[config.mk]
export PLATFORM = asap7
export DESIGN_NAME = inst_loader
export DESIGN_NICKNAME = d
export VERILOG_FILES = /design/src/rtl/inst_loader.sv
export SDC_FILE = /design/constraint.sdc
export NUM_CORES = 1
export LEC_CHECK = 0
export BUFFER_PORTS_ARGS = -buffer_cell BUFx3_ASAP7_75t_R
export CAP_MARGIN = 40
export CORE_UTILIZATION = 57
export CORNER = TC
export CTS_CLUSTER_SIZE = 16
export DETAILED_ROUTE_END_ITERATION = 12
export GPL_TIMING_DRIVEN = 0
export PLACE_DENSITY_LB_ADDON = 0.08
export RECOVER_POWER = 100
export SLEW_MARGIN = 20
export SYNTH_ARGS = -nofsm -noshare
export SYNTH_HDL_FRONTEND = slang
export SYNTH_SLANG_ARGS = --single-unit
[constraint.sdc]
# times in ps, capacitances in fF
create_clock -name clk -period 390 [get_ports clk]
set_input_delay 0 -clock clk [delete_from_list [all_inputs] [get_ports clk]]
set_output_delay 0 -clock clk [all_outputs]
set_load 2 [all_outputs]
[src/rtl/inst_loader.sv]
// inst_loader: boot-time byte-stream loader that fills the instruction RAM
module inst_loader #(
  parameter int ADDR_W  = 6,
  parameter int TIMEOUT = 1024
) (
  input  logic              clk,
  input  logic              rst,
  input  logic              start,
  input  logic              byte_valid,
  input  logic [7:0]        byte_data,
  output logic              byte_ready,
  output logic              we,
  output logic [ADDR_W-1:0] waddr,
  output logic [31:0]       wdata,
  output logic              cpu_hold,
  output logic              busy,
  output logic              done,
  output logic              err,
  output logic [ADDR_W:0]   word_count
);
  localparam int CAP = 2 ** ADDR_W;
  localparam int TW  = $clog2(TIMEOUT + 1);
  typedef enum logic [2:0] {IDLE, LEN, DATA, WRITE, DONE, ERR} state_t;
  state_t          state, state_nx;
  logic [ADDR_W:0] total;
  logic [1:0]      nbytes;
  logic [TW-1:0]   idle;
  logic            xfer, go, tmo, last, len_bad;
  assign xfer    = byte_valid && (state == LEN || state == DATA);
  assign go      = start && (state == IDLE || state == DONE || state == ERR);
  assign tmo     = !xfer && idle == TW'(TIMEOUT - 1);
  assign last    = word_count + (ADDR_W + 1)'(1) == total;
  assign len_bad = int'(byte_data) > CAP;
  // state register
  always_ff @(posedge clk or negedge rst)
    if (!rst) state <= IDLE;
    else      state <= state_nx;
  // next state and state-decoded outputs
  always_comb begin
    state_nx   = state;
    byte_ready = state == LEN || state == DATA;
    we         = state == WRITE;
    busy       = byte_ready || we;
    cpu_hold   = busy;
    done       = state == DONE;
    err        = state == ERR;
    case (state)
      IDLE, DONE, ERR: state_nx = start ? LEN : state;
      LEN:             state_nx = tmo ? ERR : !xfer ? LEN : len_bad ? ERR : DATA;
      DATA:            state_nx = tmo ? ERR : (xfer && nbytes == 2'd3) ? WRITE : DATA;
      WRITE:           state_nx = last ? DONE : DATA;
      default:         state_nx = IDLE;
    endcase
  end
  // word assembly, addressing, word count and idle timer
  always_ff @(posedge clk or negedge rst)
    if (!rst) begin
      total      <= '0;
      nbytes     <= '0;
      idle       <= '0;
      waddr      <= '0;
      wdata      <= '0;
      word_count <= '0;
    end else if (go) begin
      nbytes     <= '0;
      idle       <= '0;
      waddr      <= '0;
      word_count <= '0;
    end else begin
      idle <= (xfer || !(state == LEN || state == DATA)) ? '0 : idle + TW'(1);
      if (state == LEN && xfer)
        total <= byte_data == 8'd0 ? (ADDR_W + 1)'(CAP) : (ADDR_W + 1)'(byte_data);
      if (state == DATA && xfer) begin
        wdata  <= {wdata[23:0], byte_data};
        nbytes <= nbytes + 2'd1;
      end
      if (state == WRITE) begin
        word_count <= word_count + (ADDR_W + 1)'(1);
        if (!last) waddr <= waddr + ADDR_W'(1);
      end
    end
endmodule

=== Yosys cells after proc, flatten, opt, wreduce, memory -nomap -nowiden ===
Index checks and enable logic that the tools add are counted.

* $add $sub $neg: 4
* $lt $le $gt $ge: 1
* Equality and inequality tests: 10
* Muxes and demuxes: 18
* Bitwise gates (word level): 1
* Reductions and logical operators: 21

{| class="wikitable"
|+ Operators with widths
! kind !! number
|-
| 11-bit 2-to-1 mux || 2
|-
| 7-bit 2-to-1 mux || 3
|-
| 3-bit 2-to-1 mux || 6
|-
| 6-bit 2-to-1 mux || 3
|-
| 3-bit one-hot mux with 4 select lines || 1
|-
| 11-bit by 1-bit adder with 11-bit output, second input constant || 1
|-
| 11-bit by 10-bit == test with 1-bit output, second input constant || 1
|-
| 8-bit by 7-bit greater-than comparator with 1-bit output, second input constant || 1
|-
| 8-bit zero test || 1
|-
| 7-bit by 1-bit adder with 7-bit output, second input constant || 1
|-
| 7-bit == test || 1
|-
| 6-bit by 1-bit adder with 6-bit output, second input constant || 1
|-
| 3-bit by 2-bit == test with 1-bit output, second input constant || 2
|-
| 3-bit == test, second input constant || 2
|-
| 1-bit logical AND || 6
|-
| 2-bit AND reduction || 3
|-
| 1-bit logical OR || 5
|-
| 2-bit 2-to-1 mux || 2
|-
| 2-bit != test, second input constant || 2
|-
| 2-bit nonzero test || 2
|-
| 3-bit by 1-bit == test with 1-bit output, second input constant || 1
|-
| 3-bit zero test || 1
|-
| 3-bit OR reduction || 1
|-
| 2-bit by 1-bit adder with 2-bit output, second input constant || 1
|-
| 4 further kinds || 5
|}

* Flip-flop bits (word level): 68

=== Depth between registers and ports, before layout ===
* Depth after elaboration: 7
* Gate-level depth with buffers: 9
* Gate-level depth less buffers: 7

=== Worst setup path after synthesis ===
Ideal clock, no wire load.

* Path type: register -> register
* Start: reg idle[1]
* End: reg state[2]
* Setup time: 18.8 ps
* Data arrival time: 297.7 ps
* Required time: 371.2 ps
* Path slack: 73.5 ps
* Stages on the path, launching flop included: 8
* Path buffers: 0
* Clock period less this slack: 316.5 ps
* Cell sequence: DFFASRHQNx1 > OR5x1 > OR4x1 > OR4x1 > INVx1 > OA211x2 > AO221x1 > AO21x2

* Cells in the longest elaborated chain, start to end: 4
* Elaborated cells on any way between the ends: 5
* Classes of those cells: 1 x eq/ne; 3 x mux; 1 x reduce/logical

{| class="wikitable"
|+ Ends and longest elaborated chain
! element !! RTL line !! RTL
|-
| start, declared || 27 || <nowiki>logic [TW-1:0] idle;</nowiki>
|-
| start signal, assigned || 70 || <nowiki>idle <= (xfer || !(state == LEN || state == DATA)) ? '0 : idle + TW'(1);</nowiki>
|-
| 11-bit by 10-bit == test with 1-bit output * || 31 || <nowiki>assign tmo = !xfer && idle == TW'(TIMEOUT - 1);</nowiki>
|-
| 1-bit logical AND * || 31 ||
|-
| 3-bit 2-to-1 mux (on tied branches) || 50, 49 ||
|-
| 3-bit one-hot mux with 4 select lines * || 47 || <nowiki>case (state)</nowiki>
|-
| end signal, assigned || 37 || <nowiki>else state <= state_nx;</nowiki>
|-
| end, declared || 24 || <nowiki>state_t state, state_nx;</nowiki>
|}

Every way passes the cells marked *; elsewhere a longest branch is shown, timed or not.
A chain may end at the register's enable or synchronous reset.

=== Final worst setup path ===
* Start: reg idle[0]
* End: reg state[2]

The elaborated chain is that of the path after synthesis.

==> flow_metrics.env <==
export IMPL_status="finished clean"
export IMPL_cts_tree="built"
export IMPL_holdWs_ps=4.37
export IMPL_timing_rr_end="state[2]"
export IMPL_synthTopCellsByArea="DFFASRHQNx1 51%, AO21x1 8.2%, OA21x2 6.7%, INVx1 5.1%, AND3x1 4.7%"
export IMPL_rr_worst_depth=7
export IMPL_drtIter0Drc=131
export IMPL_ys_seq_area_frac=0.515
export IMPL_period_share=0.882
export IMPL_cp_start_kind="flop"
export IMPL_yosys_warnings=1
export IMPL_worst_slew_pin_slew_ps=148
export IMPL_grt_pass1_vias=3599
export IMPL_drive_gt1_frac=0.397
export IMPL_min_period_ps=344
export IMPL_drt_wl_total_um=1020
export IMPL_cp_common_cell="OR4x1"
export IMPL_yosys_area_top_type_share=0.515
export IMPL_cp_slowest_cell="DFFASRHQNx1"
export IMPL_grt_usage=0.102
export IMPL_clkPwrFrac=0.133
export IMPL_ir_drop_v=0.00449
export IMPL_std_cell_rows=34
export IMPL_crit_fanout=5
export IMPL_place_port_buffers=61
export IMPL_clock_sinks=68
export IMPL_core_um2=85.8
export IMPL_drc=0
export IMPL_max_clock_path_buffers=2
export IMPL_syn2layout_area_growth_pct=28.2
export IMPL_min_path_type="in2reg"
export IMPL_powerDensity_mw_per_mm2=14600
export IMPL_ant_nets=0
export IMPL_setup_tns_ps=0
export IMPL_worstPathRequired_ps=439
export IMPL_crit_buf_inv=1
export IMPL_maxSlewViolCount=0
export IMPL_setup_viol=0
export IMPL_gp_congestion=0.557
export IMPL_clkTransAtPathRegs_ps=36
export IMPL_cts_setup_buffers=0
export IMPL_grt_pass1_wl_um=1670
export IMPL_fp_dieH_um=11.4
export IMPL_cp_top_family="simple AND/OR/NAND/NOR gates"
export IMPL_num_vias=3826
export IMPL_layout_nets=546
export IMPL_synthDistinctLibCells=27
export IMPL_dr_wl_m4_um=112
export IMPL_rsz0062_at_grt="no"
export IMPL_yosys_area_top_type="DFFASRHQNx1"
export IMPL_p_sw_uw=356
export IMPL_dr_pass1_iters=4
export IMPL_design_area_um2=64.2
export IMPL_r2r_start="idle[0]"
export IMPL_synthCells=351
export IMPL_synthArstFlopShare=1.00
export IMPL_critical_path_max_stage_delay_ps=84
export IMPL_vias_per_cell=6.30
export IMPL_io_pins=63
export IMPL_antenna_cells=0
export IMPL_clk_latency_ps=64
export IMPL_hold_start="byte_data[2]"
export IMPL_seq_power_share=0.345
export IMPL_crit_chain="OR5x1 -> OR4x1 -> OR4x1 -> INVx1 -> OA211x2 -> AO221x1 -> AO21x2"
export IMPL_maxSlewHeadroom=0.538
export IMPL_final_cell_mix="122 x BUFx2, 68 x DFFASRHQNx1, 68 x TIEHIx1"
export IMPL_ctsHoldBuffers=40
export IMPL_whs_endpoint="total[2]"
export IMPL_power_frac_comb=0.522
export IMPL_dp_hpwl_um=725
export IMPL_clock_skew_ps=6.29
export IMPL_p_leak_uw=0.0445
export IMPL_top_layer="M5"
export IMPL_m3WireLength_um=528
export IMPL_final_core_util=0.749
export IMPL_cts_root_buf="BUFx2"
export IMPL_hold_viol_final=0
export IMPL_yosys_register_bits=68
export IMPL_p_int_uw=580
export IMPL_dieArea_um2=129
export IMPL_cp_end_kind="flop"
export IMPL_drv_cap=0
export IMPL_wl_per_cell_um=1.69
export IMPL_grt_max_degree=33
export IMPL_gr_total_overflow=0
export IMPL_switching_share=0.380
export IMPL_initial_utilization=0.584
export IMPL_die_x_um=11.4
export IMPL_htreeDepth=3
export IMPL_syn_area_um2=50.1
export IMPL_cts_repair_resized=0
export IMPL_wl_m2_um=342
export IMPL_cp_arrival_ps=393
export IMPL_final_common_cell="BUFx2"
export IMPL_hold_depth=5
export IMPL_placed_area_um2=61.0
export IMPL_ys_flop_type="DFFASRHQNx1"
export IMPL_path_class="reg2reg"
export IMPL_fmax_mhz=2910
export IMPL_fillers=447
export IMPL_r2r_slack_ps=46
export IMPL_cts_buffers=9
export IMPL_syn_avg_cell_area_um2=0.143
tightest hold or removal path: stages:
cell    delay [ps]
BUFx2           15
BUFx3           17
BUFx2           18
AO21x1          20
BUFx2           18
power groups by stage:
stage          Clock [uW]  Combinational [uW]  Sequential, uW
2_1_floorplan           0                 357             324
3_3_place_gp            0                 489             329
3_5_place_dp            0                 498             330
4_1_cts               123                 517             323
5_1_grt               130                 512             327
6_report              124                 488             323
how the worst max path moves through the flow:
stage | start | endpoint | slack [ps] | depth (start not counted)
2_1_floorplan | idle[1] | state[2] | 73 | 7
3_3_place_gp | idle[1] | state[2] | 59 | 7
3_5_place_dp | idle[1] | state[2] | 54 | 7
4_1_cts | idle[1] | state[0] | 46 | 6
5_1_grt | idle[1] | state[0] | 36 | 6
6_report | idle[0] | state[2] | 46 | 7
per-stage QoR:
| step | power, uW | instances | setup WS, ps |
|---|---|---|---|
| 6_report | 935 | 607 | 45.9 |
| 5_1_grt | 969 | 607 | 36.1 |
| 4_1_cts | 963 | 605 | 46.2 |
| 3_5_place_dp | 828 | 549 | 54.0 |
| 3_3_place_gp | 817 | 547 | 59.1 |
| 2_1_floorplan | 681 | 418 | 73.5 |
layout make-up:
cell class              count  area, um2  area share
plain buffers              18       1.31      0.0204
clock buffers              11       1.01      0.0157
clock inverters             5      0.423     0.00658
inverters                  58       2.54      0.0395
multi-input cells         206       20.4       0.318
flip-flops and latches     68       25.8       0.401
well taps                  68       1.98      0.0309
tie cells                  68       2.97      0.0463
repair buffers            105       7.80       0.121
flip-flops by register name (all words and copies together), names as in the netlist:
name and cells:
total 7, state 3, waddr 6, nbytes 2, idle 11, word_count 7
wdata 32
logic make-up (layout without fill, tap and decap cells):
logic type / Yosys count / in the layout / share of synthesized area
compound gates: 97 / 97 / 0.190
flops: 68 / 68 / 0.515
buf+inv: 76 / 197 / 0.0774
xor+xnor: 15 / 15 / 0.0483
other cells: 1 / 68 / 0.000873
simple gates: 94 / 94 / 0.169
synthesized netlist by cell type, types with 2 or more instances:
library cell	n
NAND2x1	14
AO21x2	2
AO21x1	47
BUFx2	16
OA21x2	33
AND3x1	27
OR2x2	5
AO221x1	2
INVx1	58
XOR2x2	4
DFFASRHQNx1	68
OR4x1	7
OAI21x1	8
NOR2x1	8
OA211x2	3
BUFx3	2
OR3x1	11
AND2x2	18
XNOR2x2	10
routing by layer:
metal,track usage,vias to the layer above
M7,0,-
M6,0,0
M5,0.0348,0
M4,0.0259,53
M3,0.211,247
M2,0.229,2085
M1,-,1441
Note: power is estimated with default switching activity, not from simulation.
